### src/rtl/multibyte_add_seq.sv
// Byte-serial wide adder controller: drives an external 8-bit ripple adder one byte per clock, LSB first.
// Optional MULTIBYTE_SUB_EN adds A-B via inverted B bytes and forced initial carry.
module multibyte_add_seq #(
  parameter int NBYTES = 4
) (
  input  logic                  clk,
  input  logic                  rst_n,
  input  logic                  start,
  input  logic [8*NBYTES-1:0]   op_a,
  input  logic [8*NBYTES-1:0]   op_b,
  input  logic                  cin,
  input  logic                  sub,
  output logic [7:0]            add_a,
  output logic [7:0]            add_b,
  output logic                  add_cin,
  input  logic [7:0]            add_sum,
  input  logic                  add_cout,
  output logic                  busy,
  output logic                  done,
  output logic [8*NBYTES-1:0]   result,
  output logic                  cout,
  output logic                  ovf
);

  localparam int W    = 8 * NBYTES;
  localparam int IDXW = (NBYTES > 1) ? $clog2(NBYTES) : 1;
  localparam logic [IDXW-1:0] LAST = IDXW'(NBYTES - 1);

  typedef enum logic [1:0] {IDLE, RUN, DONE} state_t;

  state_t          state;
  logic [W-1:0]    a_reg;
  logic [W-1:0]    b_reg;
  logic            sub_reg;
  logic [IDXW-1:0] idx;
  logic            carry;
  logic [7:0]      b_byte;

  // Two's-complement overflow: carry into the MSB differs from carry out of it.
  function automatic logic signed_ovf(input logic a_msb, input logic b_msb,
                                      input logic s_msb, input logic c_out);
    return a_msb ^ b_msb ^ s_msb ^ c_out;
  endfunction

  function automatic logic start_carry(input logic sub_req, input logic cin_req);
`ifdef MULTIBYTE_SUB_EN
    return sub_req ? 1'b1 : cin_req;
`else
    logic unused_sub;
    unused_sub = sub_req;
    return cin_req;
`endif
  endfunction

  assign b_byte = b_reg[{idx, 3'b000} +: 8];

  // Adder operands are live only in RUN so the adder sees zeros while idle.
  always_comb begin
    add_a   = '0;
    add_b   = '0;
    add_cin = 1'b0;
    if (state == RUN) begin
      add_a   = a_reg[{idx, 3'b000} +: 8];
      add_b   = sub_reg ? ~b_byte : b_byte;
      add_cin = carry;
    end
  end

  always_ff @(posedge clk or negedge rst_n) begin
    if (!rst_n) begin
      state   <= IDLE;
      a_reg   <= '0;
      b_reg   <= '0;
      sub_reg <= 1'b0;
      idx     <= '0;
      carry   <= 1'b0;
      result  <= '0;
      cout    <= 1'b0;
      ovf     <= 1'b0;
      busy    <= 1'b0;
      done    <= 1'b0;
    end else begin
      done <= 1'b0;
      case (state)
        IDLE: begin
          if (start) begin
            a_reg   <= op_a;
            b_reg   <= op_b;
`ifdef MULTIBYTE_SUB_EN
            sub_reg <= sub;
`else
            sub_reg <= 1'b0;
`endif
            carry   <= start_carry(sub, cin);
            idx     <= '0;
            result  <= '0;
            busy    <= 1'b1;
            state   <= RUN;
          end
        end
        RUN: begin
          result[{idx, 3'b000} +: 8] <= add_sum;
          carry <= add_cout;
          if (idx == LAST) begin
            cout  <= add_cout;
            ovf   <= signed_ovf(add_a[7], add_b[7], add_sum[7], add_cout);
            done  <= 1'b1;
            idx   <= '0;
            state <= DONE;
          end else begin
            idx <= idx + 1'b1;
          end
        end
        DONE: begin
          busy  <= 1'b0;
          state <= IDLE;
        end
        default: begin
          busy  <= 1'b0;
          state <= IDLE;
        end
      endcase
    end
  end

endmodule

### config.mk
export PLATFORM = ihp-sg13g2
export DESIGN_NAME = multibyte_add_seq
export DESIGN_NICKNAME = d
export VERILOG_FILES = /design/src/rtl/multibyte_add_seq.sv
export SDC_FILE = /design/constraint.sdc
export NUM_CORES = 1
export LEC_CHECK = 0
export BUFFER_PORTS_ARGS = -buffer_cell sg13g2_buf_2
export CORE_MARGIN = 25
export CORE_UTILIZATION = 53
export CTS_CLUSTER_SIZE = 7
export DETAILED_ROUTE_END_ITERATION = 7
export PLACE_DENSITY = 0.84
export SETUP_SLACK_MARGIN = 0.2
export SLEW_MARGIN = 20
export SYNTH_ARGS = -nofsm -noshare
export SYNTH_HDL_FRONTEND = slang
export SYNTH_SLANG_ARGS = --single-unit
### constraint.sdc
create_clock -name clk -period 1.3 [get_ports clk]
set_clock_uncertainty 0.2 [all_clocks]
set_input_delay 0.065 -clock clk [delete_from_list [all_inputs] [get_ports clk]]
set_output_delay 0.065 -clock clk [all_outputs]
set_load 0.02 [all_outputs]
# Word level (Yosys, flattened, before mapping)
# Index checks and enable logic that the tools add are counted.
word_totals:
  regBits: 105
  inputBits: 78
  output_inout_bits: 53
  wordCells: 49
op_classes:
  add_sub_neg: 2
  n_eq_ne: 4
  n_shift: 4
  muxes: 18
  n_bitwise: 4
  reduce_logical: 7
op_table:
  columns: ["cell", "n"]
  rows:
  - ["$pmux W32 S2", 1]
  - ["$shiftx A32 B6 Y8", 2]
  - ["$bwmux W32", 1]
  - ["$mux W32", 1]
  - ["$shift A8 B7 Y32 const A", 1]
  - ["$shiftx A8 B7 Y32", 1]
  - ["$mux W8", 2]
  - ["$reduce_and A2 Y1", 5]
  - ["$mux W2", 4]
  - ["$pmux W2 S2", 2]
  - ["$neg A5 Y7", 1]
  - ["$mux W1", 5]
  - ["$pmux W1 S2", 2]
  - ["$xor A1 B1 Y1", 3]
  - ["$add A2 B1 Y2 const B", 1]
  - ["$eq A2 B1 Y1 const B", 1]
  - ["$eq A2 B2 Y1 const B", 1]
  - ["$logic_not A2 Y1", 1]
  - ["$ne A2 B1 Y1 const B", 1]
  - ["$ne A2 B2 Y1 const B", 1]
  - ["$reduce_bool A2 Y1", 1]
  - ["$not A1 Y1", 1]

# Depth between registers and ports, before layout
# Gate-level depths: netlist (run 1).
depth:
  word_depth: 5
  depth_mapped: 7
  depth_no_buf: 4

# Least setup slack after synthesis (run 1)
# No wires, ideal clock.
synth_timing:
  path_kind: "reg2reg"
  start: "register idx[0]"
  end: "register result[6]"
  setup_ns: 0.127
  t_arrival_ns: 0.810
  required_time_ns: 0.973
  setup_slack_ns: 0.163
  stages_incl_launch_ff: 7
  path_buffers: 3
  period_less_slack_ns: 1.137
  path_cell_list: "dfrbpq_1 > buf_8 > buf_16 > nor4_2 > buf_8 > nand2_2 > o21ai_1"
synth_between:
  elab_chain_cells: 4
  word_cells_on_any_way: 5
  cone_classes: "1 x add/sub; 2 x shift; 2 x mux"
synth_lines:
  columns: ["item", "line", "source"]
  rows:
  - ["from (decl)", "35", "logic [IDXW-1:0] idx;"]
  - ["from (signal assigned)", "111", "idx <= idx + 1'b1;"]
  - ["$neg A5 Y7 *", "102", "result[{idx, 3'b000} +: 8] <= add_sum;"]
  - ["$shiftx A8 B7 Y32 or $shift A8 B7 Y32 (tied branches)", "102", null]
  - ["$bwmux W32 *", "102", null]
  - ["$pmux W32 S2 *", "84", "case (state)"]
  - ["to (signal, indexed assignment)", "102", null]
  - ["to (decl)", "20", "output logic [8*NBYTES-1:0] result,"]
# Every way passes the cells marked *; elsewhere a longest branch is shown, timed or not.
# A chain may end at the register's enable or synchronous reset.

# Final worst setup path (run 1)
layout_timing:
  start: "register idx[0]"
  end: "output port add_a[7]"
layout_between:
  elab_chain_cells: 2
layout_lines:
  columns: ["item", "line", "source"]
  rows:
  - ["$shiftx A32 B6 Y8", "63", "add_a = a_reg[{idx, 3'b000} +: 8];"]
  - ["$mux W8", "62", "if (state == RUN) begin"]
  - ["to (decl)", "13", "output logic [7:0] add_a,"]
# Every way passes these cells.

==> impl_metrics.ini, run 1 <==
[critical_path]
timing.rr.end = result[1]
crit_required_ns = 1.03
max_stage_delay_ns = 0.27
r2r_slack_ns = -0.09
worstSetupPathType = register to output port
worstSetupEndpointType = output port
path_max_fanout = 4
cp.arrival_ns = 1.22
crit-reg2reg-launch = idx[0]
worstPathCellList = buf_16, buf_1, mux4_1, and2_2, buf_8
crit_slowest_cell = mux4_1
r2r_cells = 10
critPathLaunchType = register

[sta]
fin_crit_sh = 1.143
finalSetupTns_ns = -3.040
hold_violations = 0
setup_viol = 37
fin_crit_ns = 1.486
worstMarginPinSlew_ns = 0.2620
fin_ws_ns = -0.1860
fmax_ghz = 0.6730
maxSlewHeadroom = 0.8955
whs_ns = 0.07780
drv_slew = 0
drv_fanout = 1
rsz0062_at_grt = true

[die]
start_util = 0.5568
dieArea_um2 = 31040
core_um2 = 15150
row_count = 32
tap_cells = 0
fp.dieH_um = 176.2
die_w_um = 176.2
ios = 131

[global_route]
grt_usage = 0.09956
grt_overflow = 0
grtUsagemetal3 = 0.1302
grt_pass1_wl_um = 33950
first_global_vias = 4179
grt-busiest-layer = Metal2
metal4_usage = 0
grt_antenna_before_repair = 0
grtUsagemetal2 = 0.2861
grt_max_degree = 17

[route]
vias = 4180
drt.antenna.violating_nets = 0
drc = 0
routed_wl_um = 25100
avgRoutedWirePerCell_um = 38.62
drt_iter0_markers = 393
vias_per_cell = 6.431
drt-pass1-iter-count = 4

[logic_synthesis]
synth_nets = 417
synth_seq_area_share = 0.6097
ys_ff_latch = 105
yosys_most_used_dff = dfrbpq_1
avgSynthCellArea_um2 = 24.89
syn_area_um2 = 8437
synth_area_leader_cell = dfrbpq_1
netlist.area_leader.share = 0.6097
ys_top_cells_by_area = dfrbpq_1, mux2_1, mux4_1
synth_cells = 339
ys_types = 22
synth_warnings = 1

[hold_path]
hold_class = primary input to register
worstHoldEndpoint = b_reg[3]
timing.hold.worst_path_depth = 3
worstHoldStart = op_b[3]

[cts]
cts_tree = built
cts_sinks = 105
root_buffer = buf_4
cts_inserted_buffers = 17
clkLatencyLatePin_ns = 0.35
clock_path_buffers = 2
clk_pin_slew_worst_paths_ns = 0.04
htree_num_levels = 4

[power]
power.leakage_nw = 285.4
power_density_nw_per_um2 = 1201
irDropWorstVdd_mv = 28.29

[cells_and_area]
syn2layout_area_growth_pct = 61.76
insertedDiodeCount = 0
nets = 723
drive_above_1_share = 0.3846
final_common_cell = buf_2
layout_common_cells = buf_2, dfrbpq_1, dlygate4sd3_1

[outcome]
failed_checks = fanout limit, setup timing
status = complete, but fails checks

[flow_run]
maxCapViolCount = 0

[placed_design]
dp_slack_ns = 0.01106
port_buffers = 129
gp_congestion = 0.5543
hpwlAfterDp_um = 13980
-- logic make-up after synthesis --
family | Yosys count | share of synthesized area
xor gates and xnor gates | 3 | 0.005161
AOI/OAI and AO/OA | 39 | 0.04322
DFF | 105 | 0.6097
and+or+nand+nor | 71 | 0.07505
buffers and inverters | 39 | 0.05269
muxes | 82 | 0.2142
-- how the worst max path moves through the flow --
stage | slack, ns | startpoint | cells past startpoint | end
floorplan | 0.16 | idx[0] | 6 | result[6]
global placement | 0.04 | state[0] | 5 | a_reg[25]
detailed placement | 0.01 | state[0] | 5 | a_reg[1]
CTS | -0.11 | idx[0] | 5 | add_a[4]
global route | -0.26 | idx[0] | 5 | add_a[7]
finish | -0.19 | idx[0] | 5 | add_a[7]
-- power by group --
group / internal [mW] / switching (mW)
sequential: 6.45 / 0.686
combinational: 4.70 / 2.78
clock: 0.947 / 0.833
-- synthesized netlist by cell type (2+ instances only) --
cell type  number
nand3_1        26
xnor2_1         3
and2_1         19
buf_2           7
buf_8           7
nand2_1        18
a21o_1          2
inv_1          14
mux4_1         16
nand2_2         2
buf_1           7
dfrbpq_1      105
buf_4           3
a22oi_1         2
mux2_1         66
nor2b_1         2
o21ai_1        35
-- cell type report --
type,instances,area (um2)
clock inverter,7,38.10
multi-input combinational,195,2907
sequential,105,5151
fill,343,1506
clock buffer,17,391.9
inverter,14,88.91
timing repair buffer,312,5071
-- what timing repair did --
| item | in CTS | in global routing |
|---|---|---|
| pin swaps | 9 | 26 |
| setup buffers | 28 | 11 |
| resized for setup | 106 | 63 |
| hold buffers | 76 | 0 |
| endpoints found under the setup margin | 98 | 120 |
| hold endpoints to repair | 124 | 0 |
-- metrics by stage --
stage | std cells | instance area [um2] | total power [mW] | util
6_report | 650 | 13650 | 16.39 | 0.9006
5_1_grt | 650 | 13650 | 16.99 | 0.9006
4_1_cts | 639 | 12940 | 14.95 | 0.8537
3_5_place_dp | 511 | 9950 | 11.42 | 0.6566
3_3_place_gp | 511 | 9950 | 11.25 | 0.6566
2_1_floorplan | 339 | 8457 | 9.951 | -
-- routing by layer --
layer   routed length [um]  share of wire  up-vias
Metal1                   -              -     1919
Metal4                1767          0.070        0
Metal3                9303           0.37      223
Metal2               14030           0.56     2038
Metal5                   0              0        -
-- worst max-delay path, delay by kind of cell, from the launching register on --
kind | cells | cell delay (ns)
muxes | 1 | 0.27
buffers and inverters | 3 | 0.26
DFF | 1 | 0.22
and+or+nand+nor | 1 | 0.12
(Power assumes the default switching activity.)
==> inputs of run 2 (changes only) <==
Settings changed: CORE_ASPECT_RATIO from default to 2, CTS_BUF_LIST from default to sg13g2_buf_16.
==> impl_metrics.ini, run 2 (same netlist as run 1, synthesis figures left out) <==
[outcome]
status = complete, but fails checks
failed_checks = fanout limit, setup timing

[cts]
cts_tree = built
clk_pin_slew_worst_paths_ns = 0.03
root_buffer = buf_16
htree_num_levels = 4
cts_sinks = 105
clkLatencyLatePin_ns = 0.22
cts_inserted_buffers = 17
clock_path_buffers = 2

[route]
drt-pass1-iter-count = 4
drc = 0
metal3_length_um = 10280
avgRoutedWirePerCell_um = 40.73
vias_per_cell = 6.483
drt_iter0_markers = 395
drt-metal2-wl_um = 15170
dr_wl_metal4_um = 1267
drt.antenna.violating_nets = 0
routed_wl_um = 26720
vias = 4253

[placed_design]
placed_cells = 499
hpwlAfterDp_um = 14450
dp_slack_ns = 0.008260
port_buffers = 129
placed_area_um2 = 9829
gp_congestion = 0.5684

[power]
p_comb_frac = 0.406
switching_share = 0.2632
p_sw_mw = 4.477
irDropWorstVdd_mv = 24.50
clockPowerShare = 0.173
power_density_nw_per_um2 = 1249
power.leakage_nw = 302.8
seqPwrFrac = 0.421
p_int_mw = 12.53

[sta]
worstMarginPinSlew_ns = 0.2670
fmax_ghz = 0.7431
drv_slew = 0
hold_violations = 0
rsz0062_at_grt = true
maxSlewHeadroom = 0.8935
fin_ws_ns = -0.04572
fin_crit_ns = 1.346
fin_crit_sh = 1.035
setup_viol = 11
drv_fanout = 1

[critical_path]
worstSetupPathType = register to output port
critPathBufInv = 3
worstSetupEndpointType = output port
critPathLaunchType = register
critPathTopFamily = buffers and inverters
crit_required_ns = 1.03
path_max_fanout = 8
cp.arrival_ns = 1.08
worstPathCellList = buf_16, buf_16, mux4_1, and2_1, buf_2
critical_path.most_common_cell = buf_16
crit_slowest_cell = mux4_1
max_stage_delay_ns = 0.25

[die]
row_count = 46
dieArea_um2 = 31800
start_util = 0.5494
die_w_um = 139.2
tap_cells = 0
ios = 131
fp.dieH_um = 228.4
core_um2 = 15360

[cells_and_area]
final_common_cell = buf_2
drive_above_1_share = 0.3765
fin_cells = 656
syn2layout_area_growth_pct = 61.42
nets = 721
fin_area_um2 = 13620
layout_common_cells = buf_2, dfrbpq_1, dlygate4sd3_1
final_core_util = 0.8868
insertedDiodeCount = 0

[flow_run]
maxCapViolCount = 0

[global_route]
grt_max_degree = 17
grt_pass1_wl_um = 34340
grt_usage = 0.1008
first_global_vias = 4160
grt_overflow = 0
grt_antenna_before_repair = 0

[hold_path]
hold_class = register to register
[run 2: worst paths after layout]
kind	start	endpoint	slack, ns	cells after the start
max in group asynchronous	rst_n	idx[1]	0.21	4
min	ovf	ovf	0.09	2
max reg2reg	idx[0]	ovf	-0.04	5
max	idx[0]	add_a[2]	-0.05	5
min reg2reg	ovf	ovf	0.09	2
min in group asynchronous	rst_n	b_reg[0]	0.14	2
[run 2: cell type report]
type                    instances  area (um2)
inverters                      14       85.28
fillers                       347        1738
flip-flops and latches        105        5151
clock buffers                  17       771.1
repair buffers                310        4627
clock inverters                15       81.65
multi-input cells             195        2903
[run 2: timing repair]
action | 4_1_cts | 5_1_grt
pin swaps | 32 | 22
endpoints found under the setup margin | 114 | 150
hold endpoints to repair | 106 | 0
hold buffers | 78 | 0
resized for setup | 84 | 68
setup buffers | 32 | 15
[run 2: layer usage]
metal | up-vias | share of wire | GRT usage
Metal2 | 2157 | 0.57 | 0.2836
Metal3 | 164 | 0.38 | 0.1363
Metal4 | 0 | 0.047 | 0.001155
Metal5 | - | 0 | 0
Metal1 | 1932 | - | -
[run 2: stage by stage]
stage / power (mW) / TNS [ns] / hold WS (ns)
floorplan: 9.951 / 0 / -0.04633
global placement: 11.20 / 0 / 0.03009
detailed placement: 11.40 / 0 / 0.04272
CTS: 15.57 / 0 / 0.08756
global route: 17.53 / -1.586 / 0.1094
finish: 17.01 / -0.2462 / 0.09433
[run 2: power groups by stage]
stage	registers [mW]	clock network, mW	logic [mW]
global route	7.26	3.06	7.21
CTS	7.02	2.88	5.67
global placement	6.98	0	4.22
finish	7.16	2.95	6.90
floorplan	7.08	0	2.87
detailed placement	7.06	0	4.34
[run 2: tightest hold or removal path, cell delays in order, from the launching register on]
cell and delay (ns):
dfrbpq_1 0.18, nand2_1 0.04, o21ai_1 0.04
==> inputs of run 3 (changes only) <==
Settings changed: ABC_AREA from default to 1.
==> impl_metrics.ini, run 3 <==
[outcome]
status = complete, but fails checks
failed_checks = fanout limit, setup timing

[critical_path]
worstPathCellList = buf_8, buf_16, o21ai_1, a21oi_2, a221oi_1, nor2_2, buf_8
cp-startpoint = idx[0]
critPathTopFamily = compound AO/OA/AOI/OAI gates
crit_slowest_cell = dfrbpq_2
critPathBufInv = 3
cp.arrival_ns = 1.31
crit-reg2reg-launch = idx[0]
max_stage_delay_ns = 0.22
crit_required_ns = 1.03
critPathLaunchType = register
worstSetupPathType = register to output port
worstSetupEndpointType = output port
path_max_fanout = 6
critical_path.most_common_cell = buf_8

[sta]
whs_ns = 0.08823
maxSlewHeadroom = 0.8866
drv_fanout = 1
fin_ws_ns = -0.2702
hold_violations = 0
fmax_ghz = 0.6369
fin_crit_sh = 1.208
worstMarginPinSlew_ns = 0.2844
drv_slew = 0
rsz0062_at_grt = true
finalSetupTns_ns = -1.646
setup_viol = 19
fin_crit_ns = 1.570

[logic_synthesis]
netlist_top_cells_count = dfrbpq_1, o21ai_1, mux2_1, nand2_1, inv_1
synth.most_common_cell = dfrbpq_1
synth_area_leader_cell = dfrbpq_1
ys_ff_latch = 105
synth_warnings = 1
ys_types = 24
syn_area_um2 = 8290
ys_top_cells_by_area = dfrbpq_1, mux2_1, o21ai_1
synth_seq_area_share = 0.6205
yosys_most_used_dff = dfrbpq_1
netlist.area_leader.share = 0.6205
synth_nets = 491
avgSynthCellArea_um2 = 20.07
synth_cells = 413

[cells_and_area]
layout_common_cells = buf_2, dfrbpq_1, dlygate4sd3_1
regArea_um2 = 5147
syn2layout_area_growth_pct = 54.19
final_core_util = 0.8369
final_common_cell = buf_2
nets = 784
fin_area_um2 = 12780
insertedDiodeCount = 0
multi_input_area_um2 = 2800
fin_cells = 711
n_fill_cell = 421
drive_above_1_share = 0.3460

[placed_design]
dp_slack_ns = 0.02635
placed_cells = 580
hpwlAfterDp_um = 15690
gp_congestion = 0.5829
placed_area_um2 = 9881
port_buffers = 129

[hold_path]
worstHoldStart = result[0]
hold_class = register to register

[global_route]
grt_max_degree = 17
first_global_vias = 4527
grt_overflow = 0
grt_pass1_wl_um = 36610
grt_antenna_before_repair = 0
grt_usage = 0.1087

[die]
dieArea_um2 = 31410
die_w_um = 138.4
row_count = 46
start_util = 0.5428
ios = 131
fp.dieH_um = 226.9
core_um2 = 15270
tap_cells = 0

[route]
vias = 4748
vias_per_cell = 6.678
avgRoutedWirePerCell_um = 38.14
drt.antenna.violating_nets = 0
drc = 0
drt-pass1-iter-count = 4
drt_iter0_markers = 355
routed_wl_um = 27120

[power]
p_sw_mw = 4.714
power.total_mw = 15.99
p_int_mw = 11.28
clockPowerShare = 0.181
power_density_nw_per_um2 = 1251
p_comb_frac = 0.371
power.leakage_nw = 318.2
switching_share = 0.2948
seqPwrFrac = 0.449
irDropWorstVdd_mv = 19.65

[cts]
cts_sinks = 105
clkLatencyLatePin_ns = 0.22
cts_tree = built
cts_inserted_buffers = 17
root_buffer = buf_16
clock_path_buffers = 2
clk_pin_slew_worst_paths_ns = 0.02
htree_num_levels = 4

[flow_run]
maxCapViolCount = 0
-- run 3: path summary, 6_finish.rpt --
check / endpoint / slack [ns] / cells after the start
min in group asynchronous: result[9] / 0.28 / 2
max in group asynchronous: a_reg[11] / 0.25 / 4
min reg2reg: result[0] / 0.09 / 2
max reg2reg: ovf / -0.09 / 11
min: result[0] / 0.09 / 2
max: add_a[2] / -0.27 / 7
-- run 3: what timing repair did --
| item | 4_1_cts | 5_1_grt |
|---|---|---|
| setup buffers | 15 | 17 |
| pin swaps | 29 | 20 |
| gates cloned | 0 | 0 |
| hold buffers | 75 | 0 |
| gates resized for setup | 71 | 23 |
| endpoints found under the setup margin | 96 | 134 |
| hold endpoints to repair | 102 | 0 |
-- run 3: cells by family (layout without fill, tap and decap cells) --
kind of cell | after synthesis | count (layout) | share of synthesized area
and+or+nand+nor | 104 | 104 | 0.1016
xor gates and xnor gates | 1 | 1 | 0.001751
buffers and inverters | 58 | 356 | 0.05362
DFF | 105 | 105 | 0.6205
muxes | 50 | 50 | 0.1094
AOI/OAI and AO/OA | 95 | 95 | 0.1132
-- run 3: cell type report --
class,instances,area share
timing repair buffer,294,0.2951
inverter,38,0.01987
clock buffer,17,0.06033
sequential,105,0.4027
multi-input combinational,250,0.2190
clock inverter,7,0.002981
-- run 3: worst register-to-register path, stage by stage, from the launching register on --
cell and delay, ns:
dfrbpq_2 0.23, buf_8 0.11, buf_2 0.08, buf_8 0.07
nand3_1 0.09, nand2_1 0.06, nor2_2 0.05, nor2_2 0.09
nand2_2 0.08, nand3_1 0.06, nand3_1 0.11, nand2_1 0.06
-- run 3: power groups by stage --
stage               registers (mW)  clock network [mW]  logic (mW)
floorplan                     7.18                   0        2.40
global placement              7.02                   0        4.10
detailed placement            7.08                   0        4.22
CTS                           7.07                2.84        5.17
global route                  7.24                3.02        6.28
finish                        7.17                2.89        5.93
-- run 3: layer usage --
metal / wire (um) / share of wire / track usage / up-vias
Metal5: 57 / 0.0021 / 0 / -
Metal4: 2528 / 0.093 / 0.01044 / 9
Metal3: 10150 / 0.37 / 0.1416 / 322
Metal2: 14380 / 0.53 / 0.3033 / 2327
Metal1: - / - / - / 2090
